File: src/rtl/weight_fifo_loader.sv
// weight_fifo_loader
//   Splits 16-bit weight pairs into two 8-bit column FIFOs and pops rows from
//   both columns into the array on request.
//
//   Ports:
//     clk, reset                 clock and asynchronous active-high reset
//     in_valid/in_ready/in_data  weight word handshake ([7:0]=col0, [15:8]=col1)
//     load_req/load_rows         single-cycle request to pop 1..4 rows
//     push_col0/push_col1        push strobes, data_out carries the byte
//     pop                        pop strobe to both columns
//     occ0/occ1                  column occupancy, 0..4
//     load_busy/load_done/load_err  status: busy, completion pulse, reject pulse
//
//   Build option: LOADER_SKEW_DRAIN_EN adds a one-cycle DRAIN state after the
//   last pop so the column-1 skew register empties before load_done.
module weight_fifo_loader (
  input  logic        clk,
  input  logic        reset,
  input  logic        in_valid,
  output logic        in_ready,
  input  logic [15:0] in_data,
  input  logic        load_req,
  input  logic [2:0]  load_rows,
  output logic        push_col0,
  output logic        push_col1,
  output logic [7:0]  data_out,
  output logic        pop,
  output logic [2:0]  occ0,
  output logic [2:0]  occ1,
  output logic        load_busy,
  output logic        load_done,
  output logic        load_err
);

`ifdef LOADER_SKEW_DRAIN_EN
  typedef enum logic [2:0] {StIdle, StPush0, StPush1, StPop, StDrain} state_e;
`else
  typedef enum logic [2:0] {StIdle, StPush0, StPush1, StPop} state_e;
`endif

  state_e      r_state;
  logic [15:0] r_word;
  logic [2:0]  r_rows;
  logic [2:0]  r_occ0;
  logic [2:0]  r_occ1;
  logic        r_push0;
  logic        r_push1;
  logic        r_pop;
  logic [7:0]  r_data;
  logic        r_busy;
  logic        r_done;
  logic        r_err;

  logic        w_in_ready;
  logic        w_rows_ok;

  assign w_in_ready = (r_state == StIdle) & ~load_req & (r_occ0 < 3'd4) & (r_occ1 < 3'd4);

  // Both columns must hold enough rows; 0 and 5..7 are illegal row counts.
  assign w_rows_ok = (load_rows != 3'd0) && (load_rows <= 3'd4) &&
                     (r_occ0 >= load_rows) && (r_occ1 >= load_rows);

  always_ff @(posedge clk or posedge reset) begin
    if (reset) begin
      r_state <= StIdle;
      r_word  <= '0;
      r_rows  <= '0;
      r_occ0  <= '0;
      r_occ1  <= '0;
      r_push0 <= 1'b0;
      r_push1 <= 1'b0;
      r_pop   <= 1'b0;
      r_data  <= '0;
      r_busy  <= 1'b0;
      r_done  <= 1'b0;
      r_err   <= 1'b0;
    end else begin
      r_done <= 1'b0;
      r_err  <= 1'b0;
      // Occupancy follows the strobes driven this cycle.
      r_occ0 <= r_occ0 + {2'b00, r_push0} - {2'b00, r_pop};
      r_occ1 <= r_occ1 + {2'b00, r_push1} - {2'b00, r_pop};

      unique case (r_state)
        StIdle: begin
          if (load_req) begin
            if (w_rows_ok) begin
              r_rows  <= load_rows;
              r_pop   <= 1'b1;
              r_busy  <= 1'b1;
              r_state <= StPop;
            end else begin
              r_err <= 1'b1;
            end
          end else if (in_valid && w_in_ready) begin
            r_word  <= in_data;
            r_data  <= in_data[7:0];
            r_push0 <= 1'b1;
            r_busy  <= 1'b1;
            r_state <= StPush0;
          end
        end
        StPush0: begin
          r_push0 <= 1'b0;
          r_push1 <= 1'b1;
          r_data  <= r_word[15:8];
          r_state <= StPush1;
        end
        StPush1: begin
          r_push1 <= 1'b0;
          r_data  <= '0;
          r_busy  <= 1'b0;
          r_state <= StIdle;
        end
        StPop: begin
          if (r_rows == 3'd1) begin
            r_pop  <= 1'b0;
            r_rows <= '0;
`ifdef LOADER_SKEW_DRAIN_EN
            r_state <= StDrain;
`else
            r_busy  <= 1'b0;
            r_done  <= 1'b1;
            r_state <= StIdle;
`endif
          end else begin
            r_rows <= r_rows - 3'd1;
          end
        end
`ifdef LOADER_SKEW_DRAIN_EN
        StDrain: begin
          r_busy  <= 1'b0;
          r_done  <= 1'b1;
          r_state <= StIdle;
        end
`endif
        default: begin
          r_push0 <= 1'b0;
          r_push1 <= 1'b0;
          r_pop   <= 1'b0;
          r_data  <= '0;
          r_busy  <= 1'b0;
          r_state <= StIdle;
        end
      endcase
    end
  end

  assign in_ready  = w_in_ready;
  assign push_col0 = r_push0;
  assign push_col1 = r_push1;
  assign pop       = r_pop;
  assign data_out  = r_data;
  assign occ0      = r_occ0;
  assign occ1      = r_occ1;
  assign load_busy = r_busy;
  assign load_done = r_done;
  assign load_err  = r_err;

endmodule

File: config.mk
export PLATFORM = ihp-sg13g2
export DESIGN_NAME = weight_fifo_loader
export DESIGN_NICKNAME = d
export VERILOG_FILES = /design/src/rtl/weight_fifo_loader.sv
export SDC_FILE = /design/constraint.sdc
export NUM_CORES = 1
export LEC_CHECK = 0
export BUFFER_PORTS_ARGS = -buffer_cell sg13g2_buf_2
export CAP_MARGIN = 20
export CORE_AREA = 20 20 96 99
export DETAILED_ROUTE_END_ITERATION = 7
export DIE_AREA = 0 0 116 119
export PLACE_DENSITY_LB_ADDON = 0.15
export SLEW_MARGIN = 0
export SYNTH_ARGS = -nofsm -noshare
export SYNTH_HDL_FRONTEND = slang
export SYNTH_SLANG_ARGS = --single-unit
export TNS_END_PERCENT = 50
File: constraint.sdc
create_clock -name clk -period 1.6 [get_ports clk]
set_input_delay 0.16 -clock clk [delete_from_list [all_inputs] [get_ports clk]]
set_output_delay 0.16 -clock clk [all_outputs]
set_load 0.05 [all_outputs]
==> metrics.md, run 1 <==
| Metric | Value |
|---|---|
| Initial DRC count | `59` |
| Final Skew | `a little under 5 ps` |
| Vias in the first global route | `1451` |
| Final Cell Area | `3732 sq um` |
| Least-Margin Pin Slew | `392.5 ps` |
| Comb pwr share | `between 30% and 40%` |
| CP required | `1710 ps` |
| DIE HEIGHT | `119 um` |
| Post-synthesis mux area share | `14.26%` |
| Final min period | `1339 ps` |
| CP startpoint kind | `register` |
| Initial Utilization | `around 55%` |
| Setup slack, reg-to-reg | `260 ps` |
| Share of layout cells above drive strength 1 | `23.21%` |
| Switch share | `around 33%` |
| Worst Hold Path EP | `load_err$_DFF_PP0_` |
| Seq/Total Area, Yosys | `50.83%` |
| Fin. Hold Viols | `0` |
| Pin count of the biggest net entering global routing | `9` |
| Tapcells | `0` |
| Vias | `1383` |
| Tcrit/Tclk final | `83.68%` |
| First-pass DRT Iterations | `4` |
| Synth Warn # | `1` |
| Worst Hold Launch | `load_req` |
| Post-route worst setup slack | `261.1 ps` |
| Setup CP Type | `register to register` |
| Post-CTS Hold Buffers | `0` |
| CTS tree | `built` |
| Xor/xnor share of the synthesized area | `around 4.6%` |
| Mapped Cells | `172` |
| Via density | `between 5 and 6` |
| First-pass GRT wire length | `around 9400 um` |
| RSZ-0062 raised after global routing | `false` |
| CTS Buffer Depth | `2` |
| WHS | `around 120 ps` |
| CP endpoint kind | `register` |
| Clock buffer count from CTS | `9` |
| #FFs+latches synth | `33` |
| Max_cap viols | `0` |
| Post-synthesis compound-gate area fraction | `11.34%` |
| DP HPWL | `around 4600 um` |
| Cell Area, Placed | `3563 sq um` |
| Seq pwr share | `about half` |
| Pwr Total | `3.585 mW` |
| Worst rel slew slack | `about 84%` |
| Pre-CTS WS | `274.6 ps` |
| Post-route core utilization | `65.09%` |
| Depth of the CTS H-tree | `3` |
| Worst setup path start | `occ0[2]$_DFF_PP0_` |
| Setup TNS | `0 ps` |
| Post-DR wirelength/cell | `around 25 um` |
| Post-synthesis area per instance | `around 18 sq um` |
| Final Non-Filler Cells | `237` |
| Hold Crit Class | `input pin to register` |
| Synth area leaders | `dfrbpq_1 (51%), mux2_1 (14%), a22oi_1 (3.8%), xnor2_1 (3.7%), inv_1 (3.3%)` |
| Clk root buf | `buf_4` |
| Area share of and/or/nand/nor cells after synthesis | `12.10%` |
| # setup viols final | `0` |
| DR DRC count | `0` |
| VDD IR-drop max | `about 6 mV` |
| Cts repair resizes | `0` |
| Core area | `5734 sq um` |
| Ports | `44` |
| Antenna violations before repair | `0` |
| Drt total wl | `around 5900 um` |
| Layout fillers | `292` |
| Die Width | `roughly 120 um` |
| Grt ovf | `0` |
| # placed instances | `221` |
| Syn nets | `approximately 200` |
| Total die area | `13800 sq um` |
| FP Rows | `20` |
| Antenna cell count | `0` |
| Switching pwr | `1.198 mW` |
| Cell variety after synth | `27` |
| Reg-to-Reg Start | `occ0[2]$_DFF_PP0_` |
| Status | `complete, no violations` |
| Synth Cell Area | `around 3200 sq um` |
| Reg2Reg Capture Point | `data_out[2]$_DFFE_PP0P_` |
| Pins over their fanout limit | `0` |
| Fin. max-slew vios | `0` |
| Worst r2r path cells | `6` |
| Gpl congestion | `0.5305` |
| Fmax | `746.9 MHz` |
| Final ANT Viol Nets | `0` |
| Setup Buffers After CTS | `0` |
| GRT Resource Usage Total | `under 10%` |
| Static Leakage | `146.9 nW` |
| Power Internal | `2.387 mW` |
| Worst-Skew Late Latency | `220 ps` |
| Clk sinks | `33` |
| Yosys top cell area share | `between 50% and 60%` |
| CP max FO | `8` |
| Worst-path clk slew | `40 ps` |
| Ys flop type | `dfrbpq_1` |
| Crit path DAT | `roughly 1500 ps` |
| Clock share of power | `a little under an eighth` |
| Hold depth | `3` |
| Post-synth top area cell | `dfrbpq_1` |
| Layout area overhead | `17.34%` |
| Largest family of logic cells by synthesized area | `multiplexers` |
| Pwr dens | `a little under 1000 nW/um^2` |
| PortBufs | `between 40 and 50` |
| Nets | `255` |
## cell type report
class                   instances  area [sq um]  area share, %
flip-flops and latches         33          1617          43.32
inverters                      19         103.4          2.771
clock inverters                 7         38.10          1.021
clock buffers                   9         130.6          3.500
multi-input cells             112          1344          36.02
repair buffers                 57         499.0          13.37
## worst max-delay path by stage
stage / to / cells after the start
after floorplan: data_out[1]$_DFFE_PP0P_ / 7
after global placement: data_out[1]$_DFFE_PP0P_ / 6
after detailed placement: data_out[2]$_DFFE_PP0P_ / 6
after CTS: data_out[2]$_DFFE_PP0P_ / 6
after global routing: r_state[0]$_DFFE_PP0P_ / 5
final: data_out[2]$_DFFE_PP0P_ / 6
## cells in the final DEF, fill, tap and decap left out, types with 3 or more instances in the layout
| cell type | n |
|---|---|
| o21ai_1 | 10 |
| nand2_1 | 12 |
| nand3_1 | 4 |
| buf_1 | 13 |
| a22oi_1 | 11 |
| buf_2 | 43 |
| a21oi_1 | 8 |
| nor2_1 | 8 |
| nor2b_1 | 3 |
| nand4_1 | 4 |
| inv_1 | 26 |
| buf_4 | 10 |
| xnor2_1 | 8 |
| mux2_1 | 25 |
| dfrbpq_1 | 33 |
| a21o_1 | 5 |
## state kept, by name, indices dropped and copies added, names as in the netlist, 2 cells and up
| name | cells |
|---|---|
| r_rows | 3 |
| r_word | 8 |
| occ0 | 3 |
| r_state | 2 |
| data_out | 8 |
| occ1 | 3 |
## synthesized netlist by cell type, types with 3 or more instances
cell type	n
mux2_1	25
a21o_1	5
nand4_1	4
nand3_1	4
nand2_1	12
o21ai_1	10
nor2b_1	3
nor2_1	8
a22oi_1	11
buf_1	4
xnor2_1	8
dfrbpq_1	33
inv_1	19
a21oi_1	8
## critical path, stage by stage, from the launching register on
cell and delay (ps):
dfrbpq_1 240, nor4_2 200, and3_1 290, buf_4 190, mux2_1 170, a22oi_1 100
inv_1 40
## power groups by stage
stage / sequential (mW) / clock [mW] / combinational [mW]
after floorplan: 2.08 / 0 / 0.758
final: 1.80 / 0.423 / 1.36
after global placement: 1.80 / 0 / 1.34
after global routing: 1.84 / 0.465 / 1.49
after detailed placement: 1.82 / 0 / 1.37
after CTS: 1.81 / 0.432 / 1.37
## cells by family after synthesis
logic type | after synthesis
simple gates | 42
flops | 33
mux | 25
xor+xnor | 10
buf+inv | 27
compound gates | 35
## metal layers
metal	vias up	wire length, um	GRT usage [%]
Metal4	0	173	0
Metal3	29	2465	9.218
Metal1	751	-	-
Metal5	-	0	0
Metal2	603	3251	17.00
(Power assumes the default switching activity.)
==> run 2: changes to the inputs <==
--- a/config.mk
+++ b/config.mk
@@ -7,9 +7,9 @@
 export LEC_CHECK = 0
 export BUFFER_PORTS_ARGS = -buffer_cell sg13g2_buf_2
 export CAP_MARGIN = 20
-export CORE_AREA = 20 20 96 99
+export CORE_AREA = 20 20 102 105
 export DETAILED_ROUTE_END_ITERATION = 7
-export DIE_AREA = 0 0 116 119
+export DIE_AREA = 0 0 122 125
 export PLACE_DENSITY_LB_ADDON = 0.15
 export SLEW_MARGIN = 0
 export SYNTH_ARGS = -nofsm -noshare
==> constraint.sdc (replaced) <==
create_clock -name clk -period 1.21 [get_ports clk]
set_input_delay 0.121 -clock clk [delete_from_list [all_inputs] [get_ports clk]]
set_output_delay 0.121 -clock clk [all_outputs]
set_load 0.05 [all_outputs]
==> metrics.md, run 2 (synthesis results as in run 1) <==
| Metric | Value |
|---|---|
| WHS | `80.65 ps (-37.77 ps)` |
| First-pass GRT wire length | `9885 um (+4.7%)` |
| Worst setup path start | `occ0[2]$_DFF_PP0_` |
| Status | `complete, no violations` |
| Worst rel slew slack | `87.66% (+3.3 points)` |
| CP startpoint kind | `register` |
| DR DRC count | `0 (unchanged)` |
| Setup CP Type | `register to register` |
| Pwr Total | `4.814 mW (+34%)` |
| Clock buffer count from CTS | `9 (unchanged)` |
| Clk sinks | `33 (unchanged)` |
| Drt total wl | `6408 um (+8.8%)` |
| Post-DR wirelength/cell | `26.16 um (+5.2%)` |
| DP HPWL | `5091 um (+11%)` |
| Gpl congestion | `0.5178 (-2.4%)` |
| Final Skew | `5.580 ps (+0.7561 ps)` |
| Final Cell Area | `3796 sq um (+1.7%)` |
| Cell Area, Placed | `3625 sq um (+1.7%)` |
| Worst-Skew Late Latency | `230 ps (about the same)` |
| # setup viols final | `0 (unchanged)` |
| Setup TNS | `0 ps (unchanged)` |
| First-pass DRT Iterations | `4 (unchanged)` |
| Layout area overhead | `19.34%` |
| Post-route worst setup slack | `83.23 ps (-177.8 ps)` |
| PortBufs | `43 (unchanged)` |
| Crit path DAT | `1220 ps (-230 ps)` |
| Tcrit/Tclk final | `93.12% (+9.4 points)` |
| Setup Buffers After CTS | `0 (unchanged)` |
| CP endpoint kind | `register` |
| VDD IR-drop max | `9.759 mV (+59%)` |
| CP required | `1310 ps (-400 ps)` |
| GRT Resource Usage Total | `6.067% (-0.21 points)` |
| Grt ovf | `0 (unchanged)` |
| Reg-to-Reg Start | `occ0[2]$_DFF_PP0_` |
| Antenna violations before repair | `0 (unchanged)` |
| Antenna cell count | `0 (unchanged)` |
| Worst Hold Launch | `load_req` |
| Fin. max-slew vios | `0 (unchanged)` |
| Hold Crit Class | `input pin to register` |
| Total die area | `15250 sq um (+10%)` |
| CP max FO | `7 (-1)` |
| DIE HEIGHT | `125 um (+5.0%)` |
| CTS Buffer Depth | `2 (unchanged)` |
| Pre-CTS WS | `63.97 ps (-210.6 ps)` |
| Pin count of the biggest net entering global routing | `9 (unchanged)` |
| Initial Utilization | `49.10% (-6.4 points)` |
| Pwr dens | `1268 nW/um^2 (+32%)` |
| Metal3 wire length | `2618 um (+6.2%)` |
| Max_cap viols | `0 (unchanged)` |
| Tapcells | `0 (unchanged)` |
| Vias | `1439 (+4.0%)` |
| Share of layout cells above drive strength 1 | `23.67% (+0.47 points)` |
| CTS tree | `built` |
| Final min period | `1127 ps (-212.2 ps)` |
| Post-CTS Hold Buffers | `0 (unchanged)` |
| Core area | `6477 sq um (+13%)` |
| Nets | `263 (+3.1%)` |
| Fin. Hold Viols | `0 (unchanged)` |
| Worst-path clk slew | `40 ps (about the same)` |
| Static Leakage | `184.8 nW (+26%)` |
| Metal4 WL post-DR | `116 um (-33%)` |
| Most frequent cells in the layout | `buf_2 (45), dfrbpq_1 (32), inv_1 (26)` |
| Clk root buf | `buf_4` |
| Depth of the CTS H-tree | `3 (unchanged)` |
| Most common cell after layout, fill and taps aside | `buf_2` |
| Least-Margin Pin Slew | `309.3 ps (-83.23 ps)` |
| RSZ-0062 raised after global routing | `true` |
| Final ANT Viol Nets | `0 (unchanged)` |
| Die Width | `122 um (+5.2%)` |
| Via density | `5.873 (+0.65%)` |
| Vias in the first global route | `1518 (+4.6%)` |
| Ports | `44 (unchanged)` |
| FP Rows | `21 (+5.0%)` |
| Post-route Metal2 wirelength | `3673 um (+13%)` |
| Initial DRC count | `59 (unchanged)` |
| Pins over their fanout limit | `0 (unchanged)` |
| Fmax | `887.5 MHz (+19%)` |
[run 2: cell type report]
class	count	area, sq um
fillers	367	2682
flip-flops and latches	33	1618
multi-input cells	112	1344
repair buffers	65	560.7
clock buffers	9	130.6
inverters	19	103.4
clock inverters	7	38.10
[run 2: power by group]
part           internal, mW  switching, mW  total (mW)
combinational         0.760           1.11        1.87
clock                 0.289          0.271       0.560
sequential             2.14          0.251        2.39
[run 2: critical path, stage by stage (launching register included)]
cell and delay [ps]:
dfrbpq_2 240, nor2_1 50, a21o_1 110, a221oi_1 210
buf_1 180, a21o_1 140, nand3_1 70
[run 2: path summary, 6_finish.rpt]
check / to / slack (ps) / depth (start not counted)
setup / recovery: r_rows[2]$_DFFE_PP0P_ / 80 / 6
hold / removal: load_err$_DFF_PP0_ / 80 / 3
setup reg to reg: r_rows[2]$_DFFE_PP0P_ / 80 / 6
hold reg to reg: load_done$_DFF_PP0_ / 310 / 1
max in group asynchronous: r_rows[0]$_DFFE_PP0P_ / 640 / 3
min in group asynchronous: data_out[3]$_DFFE_PP0P_ / 240 / 2
[run 2: timing repair]
action,in CTS,in global routing
resized for setup,0,1
endpoints found under the setup margin,0,5
hold endpoints to repair,0,0
[run 2: through the flow]
stage / std cells / util (%)
floorplan: 172 / -
global placement: 229 / 55.97
detailed placement: 229 / 55.97
CTS: 245 / 58.57
global route: 245 / 58.60
finish: 245 / 58.60
[run 2: layer usage]
layer / vias to the layer above / global-route usage (%) / part of all wire (%)
Metal1: 762 / - / -
Metal5: - / 0 / 0
Metal3: 34 / 8.741 / 41
Metal4: 0 / 0.06077 / 1.8
Metal2: 643 / 16.23 / 57
